The PDK used here is IHP SG13G2 with a modified .lib file: the timing, capacitance and power values were changed, while the .lef, .gds and wire RC files are unchanged. All results below are for the modified .lib, and differ from what the original PDK gives.

## src/rtl/btn_conditioner.sv

```systemverilog
// Button/switch input conditioner: 2-flop synchroniser, counter debounce,
// clean level plus registered press/release pulses with optional hold-to-repeat.
module btn_conditioner #(
  parameter int              N_IN            = 5,
  parameter int              DEBOUNCE_CYCLES = 400000,
  parameter int              REPEAT_DELAY    = 16000000,
  parameter int              REPEAT_PERIOD   = 4000000,
  parameter logic [N_IN-1:0] REPEAT_MASK     = 5'b01111
) (
  input  logic            clk,
  input  logic            clr,
  input  logic [N_IN-1:0] raw_i,
  output logic [N_IN-1:0] level_o,
  output logic [N_IN-1:0] press_o,
  output logic [N_IN-1:0] release_o
);

  localparam int DW = (DEBOUNCE_CYCLES > 2) ? $clog2(DEBOUNCE_CYCLES) : 1;
  localparam int RW = $clog2(REPEAT_DELAY + 1);

  localparam logic [DW-1:0] DEB_MAX    = DW'(DEBOUNCE_CYCLES - 1);
  localparam logic [RW-1:0] RPT_FIRE   = RW'(REPEAT_DELAY - 1);
  localparam logic [RW-1:0] RPT_RELOAD = RW'(REPEAT_DELAY - REPEAT_PERIOD);

  logic [N_IN-1:0] s1_q, s2_q;
  logic [N_IN-1:0] level_q, press_q, release_q;
  logic [N_IN-1:0] level_d, press_d, release_d;

  genvar gi;
  generate
    for (gi = 0; gi < N_IN; gi++) begin : g_chan
      localparam bit RPT_EN = REPEAT_MASK[gi];

      logic [DW-1:0] dcnt_q, dcnt_d;
      logic [RW-1:0] rcnt_q, rcnt_d;
      logic          accept;
      logic          lvl_d, prs_d, rel_d;

      assign accept = (s2_q[gi] != level_q[gi]) && (dcnt_q == DEB_MAX);

      always_comb begin
        dcnt_d = dcnt_q;
        rcnt_d = rcnt_q;
        lvl_d  = level_q[gi];
        prs_d  = 1'b0;
        rel_d  = 1'b0;

        if (s2_q[gi] == level_q[gi]) begin
          dcnt_d = '0;
        end else if (dcnt_q == DEB_MAX) begin
          dcnt_d = '0;
          lvl_d  = s2_q[gi];
        end else begin
          dcnt_d = dcnt_q + 1'b1;
        end

        // An accepted release beats a repeat that falls due on the same edge.
        if (accept && s2_q[gi]) begin
          prs_d  = 1'b1;
          rcnt_d = '0;
        end else if (accept && !s2_q[gi]) begin
          rel_d  = 1'b1;
          rcnt_d = '0;
        end else if (RPT_EN && level_q[gi]) begin
          if (rcnt_q == RPT_FIRE) begin
            prs_d  = 1'b1;
            rcnt_d = RPT_RELOAD;
          end else begin
            rcnt_d = rcnt_q + 1'b1;
          end
        end

        if (!RPT_EN) begin
          rcnt_d = '0;
        end
      end

      always_ff @(posedge clk) begin
        if (clr) begin
          dcnt_q <= '0;
          rcnt_q <= '0;
        end else begin
          dcnt_q <= dcnt_d;
          rcnt_q <= rcnt_d;
        end
      end

      assign level_d[gi]   = lvl_d;
      assign press_d[gi]   = prs_d;
      assign release_d[gi] = rel_d;
    end
  endgenerate

  always_ff @(posedge clk) begin
    if (clr) begin
      s1_q      <= '0;
      s2_q      <= '0;
      level_q   <= '0;
      press_q   <= '0;
      release_q <= '0;
    end else begin
      s1_q      <= raw_i;
      s2_q      <= s1_q;
      level_q   <= level_d;
      press_q   <= press_d;
      release_q <= release_d;
    end
  end

  assign level_o   = level_q;
  assign press_o   = press_q;
  assign release_o = release_q;

endmodule

```

## config.mk

```make
export PLATFORM = ihp-sg13g2
export DESIGN_NAME = btn_conditioner
export DESIGN_NICKNAME = d
export VERILOG_FILES = /design/src/rtl/btn_conditioner.sv
export SDC_FILE = /design/constraint.sdc
export NUM_CORES = 1
export LEC_CHECK = 0
export BUFFER_PORTS_ARGS = -buffer_cell sg13g2_buf_2
export CORE_MARGIN = 22
export CORE_UTILIZATION = 60
export CTS_CLUSTER_DIAMETER = 60
export DETAILED_ROUTE_END_ITERATION = 10
export HOLD_SLACK_MARGIN = 0.05
export LIB_FILES = /design/modified/sg13g2_stdcell_typ_1p20V_25C.lib
export PLACE_DENSITY = 0.79
export RECOVER_POWER = 25
export SLEW_MARGIN = 20
export SYNTH_ARGS = -nofsm -noshare
export SYNTH_HDL_FRONTEND = slang
export SYNTH_SLANG_ARGS = --single-unit
```

## constraint.sdc

```tcl
create_clock -name clk -period 2.4 [get_ports clk]
set_input_delay 0.24 -clock clk [delete_from_list [all_inputs] [get_ports clk]]
set_output_delay 0.24 -clock clk [all_outputs]
set_load 0.03 [all_outputs]
```

## ihp-sg13g2_excerpts/config.mk

```make
# Excerpt of ihp-sg13g2/config.mk
# A value set with ?= is a default, which the design's own settings replace.
export DONT_USE_CELLS += \
sg13g2_lgcp_1 \
sg13g2_sighold \
sg13g2_slgcp_1 \
sg13g2_dfrbp_2
export IO_PLACER_V ?= Metal2
export IO_PLACER_H ?= Metal3
export MIN_ROUTING_LAYER    ?= Metal2
export MAX_ROUTING_LAYER    ?= Metal5
```

## ihp-sg13g2_excerpts/tech.lef

```lef
# Excerpt of ihp-sg13g2/lef/sg13g2_tech.lef
LAYER Metal1
  TYPE ROUTING ;
  DIRECTION HORIZONTAL ;
  PITCH 0.42 ;
  WIDTH 0.16 ;
END Metal1
LAYER Metal2
  TYPE ROUTING ;
  DIRECTION VERTICAL ;
  PITCH 0.48 ;
  WIDTH 0.20 ;
END Metal2
LAYER Metal3
  TYPE ROUTING ;
  DIRECTION HORIZONTAL ;
  PITCH 0.42 ;
  WIDTH 0.20 ;
END Metal3
LAYER Metal4
  TYPE ROUTING ;
  DIRECTION VERTICAL ;
  PITCH 0.48 ;
  WIDTH 0.20 ;
END Metal4
LAYER Metal5
  TYPE ROUTING ;
  DIRECTION HORIZONTAL ;
  PITCH 0.42 ;
  WIDTH 0.20 ;
END Metal5
# Excerpt of ihp-sg13g2/lef/sg13g2_stdcell.lef
SITE CoreSite
  CLASS CORE ;
  SIZE 0.48 BY 3.78 ;
END CoreSite
```

## ihp-sg13g2_excerpts/setRC.tcl

```tcl
# Excerpt of ihp-sg13g2/setRC.tcl
# Resistance in kohm and capacitance in pF, per um of wire. Final timing uses extracted values instead.
set_layer_rc -layer Metal2 -resistance 2.53519E-03 -capacitance 1.69121E-04
set_layer_rc -layer Metal3 -resistance 1.54329E-03 -capacitance 1.82832E-04
set_layer_rc -layer Metal4 -resistance 6.31424E-04 -capacitance 1.66454E-04
set_layer_rc -layer Metal5 -resistance 6.84051E-04 -capacitance 8.57431E-05
set_wire_rc -signal -resistance 2.07259E-03 -capacitance 1.73072E-04
set_wire_rc -clock -resistance 2.48603E-03 -capacitance 1.44812E-04
```

## ihp-sg13g2_excerpts/modified/cells.lib

```liberty
/* modified .lib: these are not the original PDK's values */
/* Excerpt of the modified library that the flow read. Cells: for some kinds of gate, the type with
   the most total area after synthesis (run 1). It also covers part of the worst setup path after
   synthesis (run 1). Some of that path's arcs have their delay table, with only the index points
   near the path's slews and loads. Of an arc's conditions, only those that set its delay on the
   path are kept. The other tables are samples, cut to their first index points. Everything else is
   left out. */
/* /design/modified/sg13g2_stdcell_typ_1p20V_25C.lib (modified) */
library (sg13g2_stdcell_typ_1p20V_25C) {
  delay_model : table_lookup;
  capacitive_load_unit (1,pf);
  leakage_power_unit : "1pW";
  time_unit : "1ns";
  voltage_unit : "1V";
  input_threshold_pct_fall : 50;
  input_threshold_pct_rise : 50;
  nom_voltage : 1.2;
  output_threshold_pct_fall : 50;
  output_threshold_pct_rise : 50;
  slew_lower_threshold_pct_fall : 20;
  slew_lower_threshold_pct_rise : 20;
  slew_upper_threshold_pct_fall : 80;
  slew_upper_threshold_pct_rise : 80;
  power_lut_template (POWER_7x7ds1) {
    variable_1 : input_transition_time;
    variable_2 : total_output_net_capacitance;
  }
  lu_table_template (TIMING_DELAY_7x7ds1) {
    variable_1 : input_net_transition;
    variable_2 : total_output_net_capacitance;
  }
  power_lut_template (passive_POWER_7x1ds1) {
    variable_1 : input_transition_time;
  }
  cell (sg13g2_a21oi_1) {
    area : 9.072;
    cell_leakage_power : 139.662;
    pin (Y) {
      direction : "output";
      function : "!((A1*A2)+B1)";
      timing () {
        related_pin : "A1";
        timing_sense : negative_unate;
        timing_type : combinational;
        cell_rise (TIMING_DELAY_7x7ds1) {
          index_1 ("0.0186, 0.0966, 0.174");
          index_2 ("0.001, 0.0234, 0.039");
          values ( \
            "0.0628597, 0.239462, 0.360106", \
            "0.0973481, 0.282957, 0.404169", \
            "0.116227, 0.319526, 0.44228" \
          );
        }
      }
    }
    pin (A1) {
      direction : "input";
      capacitance : 0.0044606;
      rise_capacitance : 0.00441916;
      fall_capacitance : 0.00450204;
    }
    pin (A2) {
      direction : "input";
      capacitance : 0.00451325;
      rise_capacitance : 0.00458181;
      fall_capacitance : 0.00444468;
    }
    pin (B1) {
      direction : "input";
      capacitance : 0.00425987;
      rise_capacitance : 0.00436422;
      fall_capacitance : 0.00415553;
    }
  }
  cell (sg13g2_and2_1) {
    area : 9.072;
    cell_leakage_power : 118.345;
    pin (X) {
      direction : "output";
      function : "(A*B)";
    }
    pin (A) {
      direction : "input";
      capacitance : 0.00261884;
      rise_capacitance : 0.0026207;
      fall_capacitance : 0.00261696;
    }
    pin (B) {
      direction : "input";
      capacitance : 0.0026122;
      rise_capacitance : 0.00266718;
      fall_capacitance : 0.00255722;
    }
  }
  cell (sg13g2_and4_2) {
    area : 16.3296;
    pin (X) {
      direction : "output";
      function : "(A*B*C*D)";
      timing () {
        related_pin : "A";
        timing_sense : positive_unate;
        timing_type : combinational;
        cell_rise (TIMING_DELAY_7x7ds1) {
          index_1 ("0.0966, 0.174");
          index_2 ("0.001, 0.0468, 0.078");
          values ( \
            "0.172484, 0.271211, 0.318272", \
            "0.200494, 0.299979, 0.347082" \
          );
        }
      }
    }
    pin (A) {
      direction : "input";
      capacitance : 0.00244488;
      rise_capacitance : 0.0024359;
      fall_capacitance : 0.00245387;
    }
    pin (B) {
      direction : "input";
      capacitance : 0.00256736;
      rise_capacitance : 0.00260767;
      fall_capacitance : 0.00252705;
    }
    pin (C) {
      direction : "input";
      capacitance : 0.0025651;
      rise_capacitance : 0.00261495;
      fall_capacitance : 0.00251525;
    }
    pin (D) {
      direction : "input";
      capacitance : 0.00257201;
      rise_capacitance : 0.00263156;
      fall_capacitance : 0.00251247;
    }
  }
  cell (sg13g2_buf_1) {
    area : 7.2576;
    cell_leakage_power : 159.96;
    pin (X) {
      direction : "output";
      function : "A";
    }
    pin (A) {
      direction : "input";
      capacitance : 0.00303294;
      rise_capacitance : 0.00307226;
      fall_capacitance : 0.00299363;
    }
  }
  cell (sg13g2_buf_8) {
    area : 23.5872;
    pin (X) {
      direction : "output";
      function : "A";
      timing () {
        related_pin : "A";
        timing_sense : positive_unate;
        timing_type : combinational;
        cell_rise (TIMING_DELAY_7x7ds1) {
          index_1 ("0.0186, 0.0966, 0.174");
          index_2 ("0.001, 0.1872");
          values ( \
            "0.0608987, 0.140295", \
            "0.10211, 0.182788", \
            "0.128921, 0.211739" \
          );
        }
      }
    }
    pin (A) {
      direction : "input";
      capacitance : 0.0114781;
      rise_capacitance : 0.0116699;
      fall_capacitance : 0.0112864;
    }
  }
  cell (sg13g2_dfrbpq_1) {
    area : 48.9888;
    cell_leakage_power : 398.202;
    pin (Q) {
      direction : "output";
      function : "IQ";
      timing () {
        related_pin : "CLK";
        timing_sense : non_unate;
        timing_type : rising_edge;
        cell_rise (TIMING_DELAY_7x7ds1) {
          index_1 ("0.0186, 0.0966, 0.174");
          index_2 ("0.001, 0.0234");
          values ( \
            "0.196953, 0.279161", \
            "0.244293, 0.327225", \
            "0.276636, 0.359415" \
          );
        }
      }
    }
    pin (CLK) {
      direction : "input";
      capacitance : 0.00310204;
      rise_capacitance : 0.00332567;
      fall_capacitance : 0.00284114;
      internal_power () {
        rise_power (passive_POWER_7x1ds1) {
          index_1 ("0.0186, 0.0966");
          values ( \
            "0.0143608, 0.0138587" \
          );
        }
      }
    }
    pin (D) {
      direction : "input";
      capacitance : 0.00158997;
      rise_capacitance : 0.00157867;
      fall_capacitance : 0.00160129;
    }
    pin (RESET_B) {
      direction : "input";
      capacitance : 0.00569706;
      rise_capacitance : 0.00570818;
      fall_capacitance : 0.00568779;
    }
    ff (IQ,IQN) {
      clear : "RESET_B'";
      clocked_on : "CLK";
      next_state : "D";
    }
  }
  cell (sg13g2_inv_1) {
    area : 5.4432;
    cell_leakage_power : 64.2633;
    pin (Y) {
      direction : "output";
      function : "!(A)";
      timing () {
        related_pin : "A";
        timing_sense : negative_unate;
        timing_type : combinational;
        cell_rise (TIMING_DELAY_7x7ds1) {
          index_1 ("0.0186, 0.0966, 0.174");
          index_2 ("0.001, 0.0234, 0.039");
          values ( \
            "0.0300245, 0.123949, 0.18708", \
            "0.0581568, 0.185973, 0.251619", \
            "0.0722106, 0.235104, 0.308406" \
          );
        }
      }
    }
    pin (A) {
      direction : "input";
      capacitance : 0.00329757;
      rise_capacitance : 0.00335708;
      fall_capacitance : 0.00323807;
    }
  }
  cell (sg13g2_mux2_1) {
    area : 18.144;
    cell_leakage_power : 280.826;
    pin (X) {
      direction : "output";
      function : "(!S*A0)+(S*A1)";
      timing () {
        related_pin : "A0";
        timing_sense : positive_unate;
        timing_type : combinational;
        cell_rise (TIMING_DELAY_7x7ds1) {
          index_1 ("0.0186, 0.0966, 0.174");
          index_2 ("0.001, 0.0234, 0.039");
          values ( \
            "0.0878716, 0.166418, 0.21579", \
            "0.127371, 0.206288, 0.255768", \
            "0.154251, 0.234161, 0.283799" \
          );
        }
      }
    }
    pin (A0) {
      direction : "input";
      capacitance : 0.00300299;
      rise_capacitance : 0.00304885;
      fall_capacitance : 0.00295713;
    }
    pin (A1) {
      direction : "input";
      capacitance : 0.00311538;
      rise_capacitance : 0.00316105;
      fall_capacitance : 0.00306971;
    }
    pin (S) {
      direction : "input";
      capacitance : 0.00545433;
      rise_capacitance : 0.00550432;
      fall_capacitance : 0.00540435;
    }
  }
  cell (sg13g2_nand2_1) {
    area : 7.2576;
    cell_leakage_power : 82.8705;
    pin (Y) {
      direction : "output";
      function : "!(A*B)";
    }
    pin (A) {
      direction : "input";
      capacitance : 0.0041846;
      rise_capacitance : 0.00424508;
      fall_capacitance : 0.00412412;
    }
    pin (B) {
      direction : "input";
      capacitance : 0.00431827;
      rise_capacitance : 0.00448924;
      fall_capacitance : 0.00414729;
    }
  }
  cell (sg13g2_nand4_1) {
    area : 10.8864;
    pin (Y) {
      direction : "output";
      function : "!(A*B*C*D)";
      timing () {
        related_pin : "D";
        timing_sense : negative_unate;
        timing_type : combinational;
        cell_fall (TIMING_DELAY_7x7ds1) {
          index_1 ("0.0186, 0.0966, 0.174, 0.3294, 0.6408");
          index_2 ("0.001, 0.0234");
          values ( \
            "0.11448, 0.360028", \
            "0.150136, 0.400179", \
            "0.17457, 0.432542", \
            "0.210436, 0.488541", \
            "0.258935, 0.58288" \
          );
        }
      }
    }
    pin (A) {
      direction : "input";
      capacitance : 0.00416299;
      rise_capacitance : 0.00420858;
      fall_capacitance : 0.00411739;
    }
    pin (B) {
      direction : "input";
      capacitance : 0.00436499;
      rise_capacitance : 0.00450512;
      fall_capacitance : 0.00422485;
    }
    pin (C) {
      direction : "input";
      capacitance : 0.00439215;
      rise_capacitance : 0.00455071;
      fall_capacitance : 0.00423359;
    }
    pin (D) {
      direction : "input";
      capacitance : 0.00434904;
      rise_capacitance : 0.00452584;
      fall_capacitance : 0.00417226;
    }
  }
  cell (sg13g2_nor2_1) {
    area : 7.2576;
    cell_leakage_power : 114.434;
    pin (Y) {
      direction : "output";
      function : "!(A+B)";
      internal_power () {
        related_pin : "B";
        rise_power (POWER_7x7ds1) {
          index_1 ("0.0186, 0.0966, 0.174");
          index_2 ("0.001, 0.0234, 0.039");
          values ( \
            "0.00399348, 0.00474041, 0.0047449", \
            "0.00384434, 0.00428758, 0.00435108", \
            "0.00411983, 0.00424804, 0.00428207" \
          );
        }
      }
    }
    pin (A) {
      direction : "input";
      capacitance : 0.00301027;
      rise_capacitance : 0.00298206;
      fall_capacitance : 0.00303849;
    }
    pin (B) {
      direction : "input";
      capacitance : 0.00288987;
      rise_capacitance : 0.00296284;
      fall_capacitance : 0.00281689;
    }
  }
  cell (sg13g2_nor4_2) {
    area : 21.7728;
    pin (Y) {
      direction : "output";
      function : "!(A+B+C+D)";
      timing () {
        related_pin : "B";
        timing_sense : negative_unate;
        timing_type : combinational;
        cell_rise (TIMING_DELAY_7x7ds1) {
          index_1 ("0.174, 0.3294, 0.6408");
          index_2 ("0.001, 0.0468, 0.078");
          values ( \
            "0.206115, 0.596507, 0.854038", \
            "0.237739, 0.652476, 0.911392", \
            "0.275896, 0.752055, 1.02228" \
          );
        }
      }
    }
    pin (A) {
      direction : "input";
      capacitance : 0.00570129;
      rise_capacitance : 0.00563543;
      fall_capacitance : 0.00576715;
    }
    pin (B) {
      direction : "input";
      capacitance : 0.00565999;
      rise_capacitance : 0.00564281;
      fall_capacitance : 0.00567715;
    }
    pin (C) {
      direction : "input";
      capacitance : 0.00561534;
      rise_capacitance : 0.00564315;
      fall_capacitance : 0.00558753;
    }
    pin (D) {
      direction : "input";
      capacitance : 0.00547863;
      rise_capacitance : 0.00566149;
      fall_capacitance : 0.00529577;
    }
  }
  cell (sg13g2_o21ai_1) {
    area : 9.072;
    cell_leakage_power : 183.628;
    pin (Y) {
      direction : "output";
      function : "!((A1+A2)*B1)";
      timing () {
        related_pin : "A1";
        timing_sense : negative_unate;
        timing_type : combinational;
        cell_rise (TIMING_DELAY_7x7ds1) {
          index_1 ("0.0186, 0.0966, 0.174");
          index_2 ("0.001, 0.0234, 0.039");
          values ( \
            "0.0601573, 0.201264, 0.297886", \
            "0.0858135, 0.230429, 0.327305", \
            "0.102496, 0.255389, 0.352619" \
          );
        }
      }
    }
    pin (A1) {
      direction : "input";
      capacitance : 0.00492246;
      rise_capacitance : 0.0050577;
      fall_capacitance : 0.00478722;
    }
    pin (A2) {
      direction : "input";
      capacitance : 0.00487728;
      rise_capacitance : 0.00515021;
      fall_capacitance : 0.00460434;
    }
    pin (B1) {
      direction : "input";
      capacitance : 0.00468606;
      rise_capacitance : 0.00481745;
      fall_capacitance : 0.00455467;
    }
  }
  cell (sg13g2_or3_1) {
    area : 12.7008;
    cell_leakage_power : 187.761;
    pin (X) {
      direction : "output";
      function : "(A+B+C)";
      timing () {
        related_pin : "A";
        timing_sense : positive_unate;
        timing_type : combinational;
        cell_rise (TIMING_DELAY_7x7ds1) {
          index_1 ("0.0186, 0.0966, 0.174");
          index_2 ("0.001, 0.0234, 0.039");
          values ( \
            "0.0813411, 0.166568, 0.221643", \
            "0.132857, 0.218581, 0.273605", \
            "0.167881, 0.254981, 0.309957" \
          );
        }
      }
    }
    pin (A) {
      direction : "input";
      capacitance : 0.0025164;
      rise_capacitance : 0.00252667;
      fall_capacitance : 0.00250615;
    }
    pin (B) {
      direction : "input";
      capacitance : 0.0024518;
      rise_capacitance : 0.00248745;
      fall_capacitance : 0.00241615;
    }
    pin (C) {
      direction : "input";
      capacitance : 0.00233099;
      rise_capacitance : 0.00242441;
      fall_capacitance : 0.00223758;
    }
  }
  cell (sg13g2_tiehi) {
    area : 7.2576;
    cell_leakage_power : 81.2925;
    pin (L_HI) {
      direction : "output";
      function : "1";
    }
  }
  cell (sg13g2_xor2_1) {
    area : 14.5152;
    cell_leakage_power : 238.414;
    pin (X) {
      direction : "output";
      function : "(A^B)";
      timing () {
        related_pin : "B";
        timing_sense : positive_unate;
        timing_type : combinational;
        when : "!A";
        cell_fall (TIMING_DELAY_7x7ds1) {
          index_1 ("0.0186, 0.0966, 0.174");
          index_2 ("0.001, 0.0234");
          values ( \
            "0.0995863, 0.174507", \
            "0.137979, 0.214677", \
            "0.164123, 0.24275" \
          );
        }
      }
      internal_power () {
        related_pin : "B";
        rise_power (POWER_7x7ds1) {
          index_1 ("0.0186, 0.0966");
          index_2 ("0.001, 0.0234, 0.039");
          values ( \
            "0.00994488, 0.0093589, 0.00905595", \
            "0.0089696, 0.00889191, 0.00869617" \
          );
        }
      }
    }
    pin (A) {
      direction : "input";
      capacitance : 0.00563036;
      rise_capacitance : 0.00569738;
      fall_capacitance : 0.00556334;
    }
    pin (B) {
      direction : "input";
      capacitance : 0.0050329;
      rise_capacitance : 0.00511243;
      fall_capacitance : 0.00495336;
    }
  }
}
```

The following results are with the modified .lib, not the original.
; The excerpt's cells in the synthesized netlist (run 1)
[synth_cells_by_type]
columns = lib_cell, count, total_area_um2
row1 = dfrbpq_1, 216, 10581.6
row2 = xor2_1, 99, 1437.0
row3 = nor2_1, 192, 1393.5
row4 = nand2_1, 80, 580.6
row5 = nand4_1, 41, 446.3
row6 = and2_1, 34, 308.4
row7 = buf_1, 35, 254.0
row8 = a21oi_1, 25, 226.8
row9 = inv_1, 27, 147.0
row10 = nor4_2, 5, 108.9
row11 = o21ai_1, 10, 90.7
row12 = mux2_1, 3, 54.4
row13 = or3_1, 4, 50.8
row14 = buf_8, 1, 23.6
row15 = and4_2, 1, 16.3
row16 = tiehi, 1, 7.3
row17 = types not in the excerpt (19), 287, 3242.3
row18 = total, 1061, 18969.5

; Worst setup path after synthesis (run 1), arc by arc
; No wires, ideal clock.
[synth_path_start]
path_type = register to register
launch_clk_at_ns = 0.0000
[synth_path_arcs]
columns = lib_cell, pins, edges, input_slew_ns, fanout, load_pF, cell_delay_ns
row1 = dfrbpq_1, CLK to Q, rise to rise, 0.0000, 5, 0.0194, 0.2532
row2 = and4_2, A to X, rise to rise, 0.1108, 1, 0.0117, 0.2006
row3 = buf_8, A to X, rise to rise, 0.0591, 4, 0.0148, 0.0882
row4 = nand4_1, D to Y, rise to fall, 0.0250, 5, 0.0189, 0.3141
row5 = nor4_2, B to Y, fall to rise, 0.3319, 5, 0.0230, 0.4376
row6 = nand4_1, D to Y, rise to fall, 0.3737, 1, 0.0050, 0.2676
row7 = xor2_1, B to X, fall to fall, 0.1601, 1, 0.0054, 0.1748
row8 = nor2_2, B to Y, fall to rise, 0.0933, 1, 0.0016, 0.0734
[synth_path_end]
arrival_ns = 1.8095
t_required_ns = 2.2398
setup_slack_ns = 0.4302

The following results are with the modified .lib, not the original.
==> results of run 1 <==
how the worst max path moves through the flow:
stage	startpoint	end	slack [ns]	depth (start not counted)
global route	g_chan[2].dcnt_q[7]	g_chan[2].rcnt_q[15]	0.02	6
detailed placement	g_chan[3].dcnt_q[1]	g_chan[3].rcnt_q[3]	0.27	6
finish	g_chan[2].rcnt_q[5]	g_chan[2].rcnt_q[23]	0.24	6
floorplan	g_chan[4].dcnt_q[0]	g_chan[4].dcnt_q[18]	0.43	7
global placement	g_chan[1].rcnt_q[11]	g_chan[1].rcnt_q[13]	0.34	6
CTS	g_chan[2].dcnt_q[7]	g_chan[2].rcnt_q[15]	0.19	6
layout make-up:
type,count,share of cell area [%]
Timing Repair Buffer,63,2.17
Tie cell,216,7.00
Clock inverter,7,0.211
Inverter,27,0.656
Sequential cell,216,47.3
Clock buffer,42,7.54
Multi-Input combinational cell,773,35.2
metrics by stage:
step / hold WS (ns) / cell area (sq um) / cells / utilization [%]
global placement: 0.326 / 20700 / 1293 / 66.9
finish: 0.0882 / 22400 / 1344 / 72.5
CTS: 0.0548 / 22400 / 1342 / 72.5
global route: 0.0533 / 22400 / 1344 / 72.5
floorplan: 0.325 / 20500 / 1276 / -
detailed placement: 0.330 / 20700 / 1293 / 66.9
cells in the mapped netlist, types with 5 or more instances:
master / number / share of area [%]
a21oi_1: 25 / 1.2
buf_2: 7 / 0.33
xor2_1: 99 / 7.6
nor2b_1: 17 / 0.81
nand4_1: 41 / 2.4
xnor2_1: 74 / 5.7
o21ai_1: 10 / 0.48
inv_1: 27 / 0.77
nor4_2: 5 / 0.57
dfrbpq_1: 216 / 56
and4_1: 12 / 0.92
nand2b_1: 15 / 0.72
nand2_1: 80 / 3.1
and2_1: 34 / 1.6
nor2_1: 192 / 7.3
nand3_1: 58 / 2.8
nor4_1: 21 / 1.2
and3_1: 14 / 0.94
buf_1: 35 / 1.3
nor3_1: 47 / 2.2
metal layers:
metal	part of all wire, %	track usage, %	vias up	wire (um)
Metal5	0	0	-	0
Metal3	41	10.5	71	10100
Metal1	-	-	4054	-
Metal4	1.2	0	0	294
Metal2	58	18.4	3091	14500
what timing repair did:
| item | 4_1_cts | 5_1_grt |
|---|---|---|
| setup buffers | 0 | 0 |
| hold endpoints to repair | 0 | 2 |
| hold buffers | 0 | 2 |
worst register-to-register path: cells and delay by family, from the launching register on:
| kind | cells | stage delay, ns |
|---|---|---|
| flip-flops | 1 | 0.28 |
| XOR/XNOR | 1 | 0.18 |
| AND/OR/NAND/NOR | 5 | 1.53 |
sequential cells by signal, indices dropped and copies added (netlist names):
signal and flops:
press_o 5, g_chan.dcnt_q 95, release_o 5, level_o 5, s2_q 5, g_chan.rcnt_q 96
s1_q 5
report_power, final:
part / switching, mW / internal (mW)
Combinational: 0.0787 / 0.0229
Sequential: 0.00464 / 6.35
Clock: 1.26 / 2.52
logic make-up (layout without fill, tap and decap cells):
kind of cell	count (synthesis)	in the layout	share of synthesized area (%)
and+or+nand+nor	556	556	25.9
DFF	216	216	55.8
xor gates and xnor gates	173	173	13.2
buffers and inverters	71	139	2.65
AOI/OAI and AO/OA	41	41	2.08
muxes	3	3	0.287
other	1	216	0.0383
==> summary.txt, run 1 <==
worst relative slew slack -> 77.7%
Final Skew -> 0.00920 ns
Worst-Skew Late Latency -> 0.36 ns
Synth Register Bits -> 216
CTS tree -> done
hold endpoint -> s1_q[1]
Yosys warnings -> 1
CP Cell Sequence -> and4_1 -> nand4_1 -> nor3_1 -> nand3_1 -> xor2_1 -> nor2_1
Placeable Area -> 30900 sq um
CTS Buf Count -> 38
CP arrival -> 2.34 ns
Global Route Usage Sum -> 7.00%
Worst-Margin Slew -> 0.560 ns
Slowest Stage Delay on Critical Path -> 0.51 ns
synthesized cell area -> 19000 sq um
RePlAce Congestion -> 0.474
Slowest-stage cell, CP -> nor3_1
die area -> 49200 sq um
Root Driver -> buf_8
initial antenna violation count -> 0
clock-pin transition on the worst setup and hold timing paths -> 0.03 ns
vias in the first global route -> 7440
H-tree depth -> 3
synthesized instance count -> 1061
crit path kind -> flop to flop
fin. max-slew vios -> 0
Layout Nets -> 1342
Max clock buf depth -> 3
RR Endpoint -> g_chan[2].rcnt_q[23]
crit path launch type -> flop
setup TNS -> 0 ns
Worst EP required -> 2.58 ns
multi-input logic area -> 7880 sq um
Residual DRC -> 0
I/O Buffers -> 21
fill count -> 1381
family with the most delay on the worst path -> simple AND/OR/NAND/NOR gates
clock sink count -> 216
IO Pins -> 22
via count -> 7216
Distinct cells, synth -> 35
setup slack, reg-to-reg -> 0.24 ns
RR Startpoint -> g_chan[2].rcnt_q[5]
Worst R2R Path Depth -> 6
Final Hold Vio Count -> 0
Area Overhead vs Synth -> 18.0%
die width -> 222 um
fmax -> 464 MHz
HP Class -> input port to flop
diodes inserted -> 0
Final setup viols -> 0
hold depth -> 2
P per Cell Area -> 457 nW/um^2
Chip Height -> 222 um
initial DRC count -> 267
grt total ovfl -> 0
post-synthesis sequential area ratio -> 55.8%
post-cts sizing count -> 0
final antenna-violating net count -> 0
leakage -> 827 nW
DR WL/cell -> 18.6 um
Max Cap Viol -> 0
Period minus WS final -> 2.16 ns
most common flop cell mapped by yosys -> dfrbpq_1
RSZ-0062 raised after global routing -> false
worst setup margin -> 0.244 ns
Max VDD drop -> 5.12 mV
tapcell count -> 0
row cnt -> 46
Storage cell area -> 10600 sq um
DRT Pass-1 Iters -> 4
share of cells above drive strength 1 -> 4.69%
setup slack at placement -> 0.269 ns
pins over their fanout limit -> 0
syn_area_per_cell -> 17.9 sq um
first-pass GRT wire length -> 42200 um
Worst Path Buf+Inv -> 0
status -> finished clean
via-per-instance ratio -> 5.37
Crit Path Max Fanout -> 5
commonest non-fill, non-tap cells in the layout -> dfrbpq_1, tiehi, nor2_1
Post-DP HPWL -> 18300 um
Tcrit/Tclk final -> 89.9%
Starting Density -> 61.4%
final wirelength -> 25000 um
largest net degree at the start of global routing -> 9
Tot Pwr -> 10.2 mW
hold path startpoint -> raw_i[1]
CP Capture Type -> flop
No activity file was read; power rests on OpenSTA's default activity.
==> run 2, diff against run 1 <==
- CORE_ASPECT_RATIO: not set -> 0.7
The following results are with the modified .lib, not the original.
==> run 2 against run 1 <==
  * Sequential share of layout area is 0.78 points higher
  * Hold slack worse by 0.0086 ns
  * First-iteration DRC count is 20% higher
  * Utilization is 2.1 points lower
  * Non-clock buffer count is 5 lower
  * Maximum frequency is 2.2% higher
  * Wire length is 0.31% higher
  * Critical path depth is 1 higher
  * Largest cell class unchanged
  * Highest routed layer unchanged
==> summary.txt, run 2 (synthesis gave the netlist of run 1 again) <==
worst relative slew slack -> 77.3% (-0.43 points)
grt total ovfl -> 0 (unchanged)
WHS -> 0.0796 ns (-0.00858 ns)
Root Driver -> buf_8
largest net degree at the start of global routing -> 9 (unchanged)
routed wl Metal3 -> 11400 um (+12%)
Final setup viols -> 0 (unchanged)
Metal4 WL -> 268 um (-8.8%)
multi-input logic area -> 7880 sq um (unchanged)
IO Pins -> 22 (unchanged)
worst setup margin -> 0.290 ns (+0.0466 ns)
H-tree depth -> 2 (-1)
Tot Pwr -> 9.67 mW (-5.5%)
commonest non-fill, non-tap cells in the layout -> dfrbpq_1, tiehi, nor2_1
RePlAce Congestion -> 0.466 (-1.7%)
Max Cap Viol -> 0 (unchanged)
Setup Fix Bufs, Post-CTS -> 0 (unchanged)
via count -> 7212 (-0.055%)
fin. max-slew vios -> 0 (unchanged)
initial antenna violation count -> 0 (unchanged)
clock-pin transition on the worst setup and hold timing paths -> 0.03 ns (about the same)
Worst EP required -> 2.60 ns (+0.02 ns)
first-pass GRT wire length -> 42200 um (about the same)
final wirelength -> 25100 um (+0.31%)
Global Route Usage Sum -> 6.78% (-0.22 points)
RR Startpoint -> g_chan[0].dcnt_q[0]
hold-fix buffers at CTS -> 0 (unchanged)
Crit Path Max Fanout -> 8 (+3)
RSZ-0062 raised after global routing -> false
Period minus WS final -> 2.11 ns (-0.0466 ns)
via-per-instance ratio -> 5.43 (+1.2%)
die area -> 49400 sq um (+0.50%)
area of placed instances -> 20600 sq um (about the same)
Final Hold Vio Count -> 0 (unchanged)
Placeable Area -> 31300 sq um (+1.3%)
Storage cell area -> 10600 sq um (unchanged)
pins over their fanout limit -> 0 (unchanged)
fmax -> 474 MHz (+2.2%)
CP Launch Point -> g_chan[0].dcnt_q[0]
Area Overhead vs Synth -> 16.1%
Max clock buf depth -> 3 (unchanged)
global-route Metal4 utilization -> 0% (unchanged)
HP Class -> input port to flop
hold path startpoint -> raw_i[0]
Worst-Skew Late Latency -> 0.36 ns (about the same)
share of cells above drive strength 1 -> 4.14% (-0.54 points)
Metal2 wire length -> 13400 um (-7.6%)
largest registers -> g_chan.rcnt_q (96), g_chan.dcnt_q (95)
GR Layer Usage Metal3 -> 11.5% (+1.0 points)
setup slack at placement -> 0.261 ns (-0.00861 ns)
Final Skew -> 0.00737 ns (-0.00184 ns)
Worst-Margin Slew -> 0.570 ns (+0.0108 ns)
leakage -> 871 nW (+5.4%)
fill count -> 1462 (+5.9%)
Layout Nets -> 1332 (-0.75%)
max reg flops -> 96 (unchanged)
setup TNS -> 0 ns (unchanged)
die width -> 257 um (+16%)
DR WL/cell -> 18.9 um (+1.6%)
status -> finished clean
Starting Density -> 60.7% (-0.78 points)
dpl cells -> 1290 (-0.23%)
Tcrit/Tclk final -> 87.9% (-1.9 points)
fin cells -> 1327 (-1.3%)
CTS tree -> done
crit path kind -> flop to flop
CTS Buf Count -> 33 (-13%)
I/O Buffers -> 21 (unchanged)
tapcell count -> 0 (unchanged)
final antenna-violating net count -> 0 (unchanged)
largest reg by FF count -> g_chan.rcnt_q
DRT Pass-1 Iters -> 4 (unchanged)
clock sink count -> 216 (unchanged)
crit path launch type -> flop
P per Cell Area -> 439 nW/um^2 (-3.9%)
Post-DP HPWL -> 18500 um (+1.2%)
GRT Max-Usage Layer -> Metal2
Util after Layout -> 70.4% (-2.1 points)
CP Capture Type -> flop
initial DRC count -> 321 (+20%)
Residual DRC -> 0 (unchanged)
Chip Height -> 193 um (-13%)
CP arrival -> 2.31 ns (-0.03 ns)
post-cts sizing count -> 0 (unchanged)
Design Area, Final -> 22000 sq um (-1.6%)
row cnt -> 39 (-15%)
vias in the first global route -> 7372 (-0.91%)
GR Util Metal2 -> 16.1% (-2.3 points)
diodes inserted -> 0 (unchanged)
Max VDD drop -> 8.07 mV (+58%)
run 2: cell count changes in the layout (fill, tap and decap cells not counted), sizes merged:
cell         previous run  this run
dlygate4sd3             2         0
inv                    34        31
buf                   103        91
run 2: per-layer routing:
layer,vias to the layer above,share of wire (%)
Metal5,-,0
Metal4,0,1.1
Metal3,68,45
Metal2,3129,54
Metal1,4015,-
run 2: power breakdown:
| group | internal (mW) | switching, mW |
|---|---|---|
| logic | 0.0215 | 0.0782 |
| registers | 6.34 | 0.00443 |
| clock network | 2.07 | 1.15 |
run 2: cell type report:
cell class              count  share of cell area [%]
flip-flops and latches    216                    48.0
multi-input cells         773                    35.8
tie cells                 216                    7.12
clock buffers              33                    6.30
repair buffers             58                    2.00
inverters                  27                   0.667
clock inverters             4                   0.132
run 2: final timing paths:
kind	slack [ns]	depth (start not counted)	endpoint
setup / recovery	0.29	7	g_chan[0].rcnt_q[11]
hold / removal	0.08	2	s1_q[0]
setup reg to reg	0.29	7	g_chan[0].rcnt_q[11]
hold reg to reg	0.34	1	s2_q[3]
run 2: worst max-delay path, cell delays in order (launching register included):
cell      delay [ns]
dfrbpq_1        0.31
and4_1          0.22
nand2_1         0.17
nor2_2          0.21
nand3_1         0.33
o21ai_1         0.33
buf_1           0.25
nor3_1          0.11
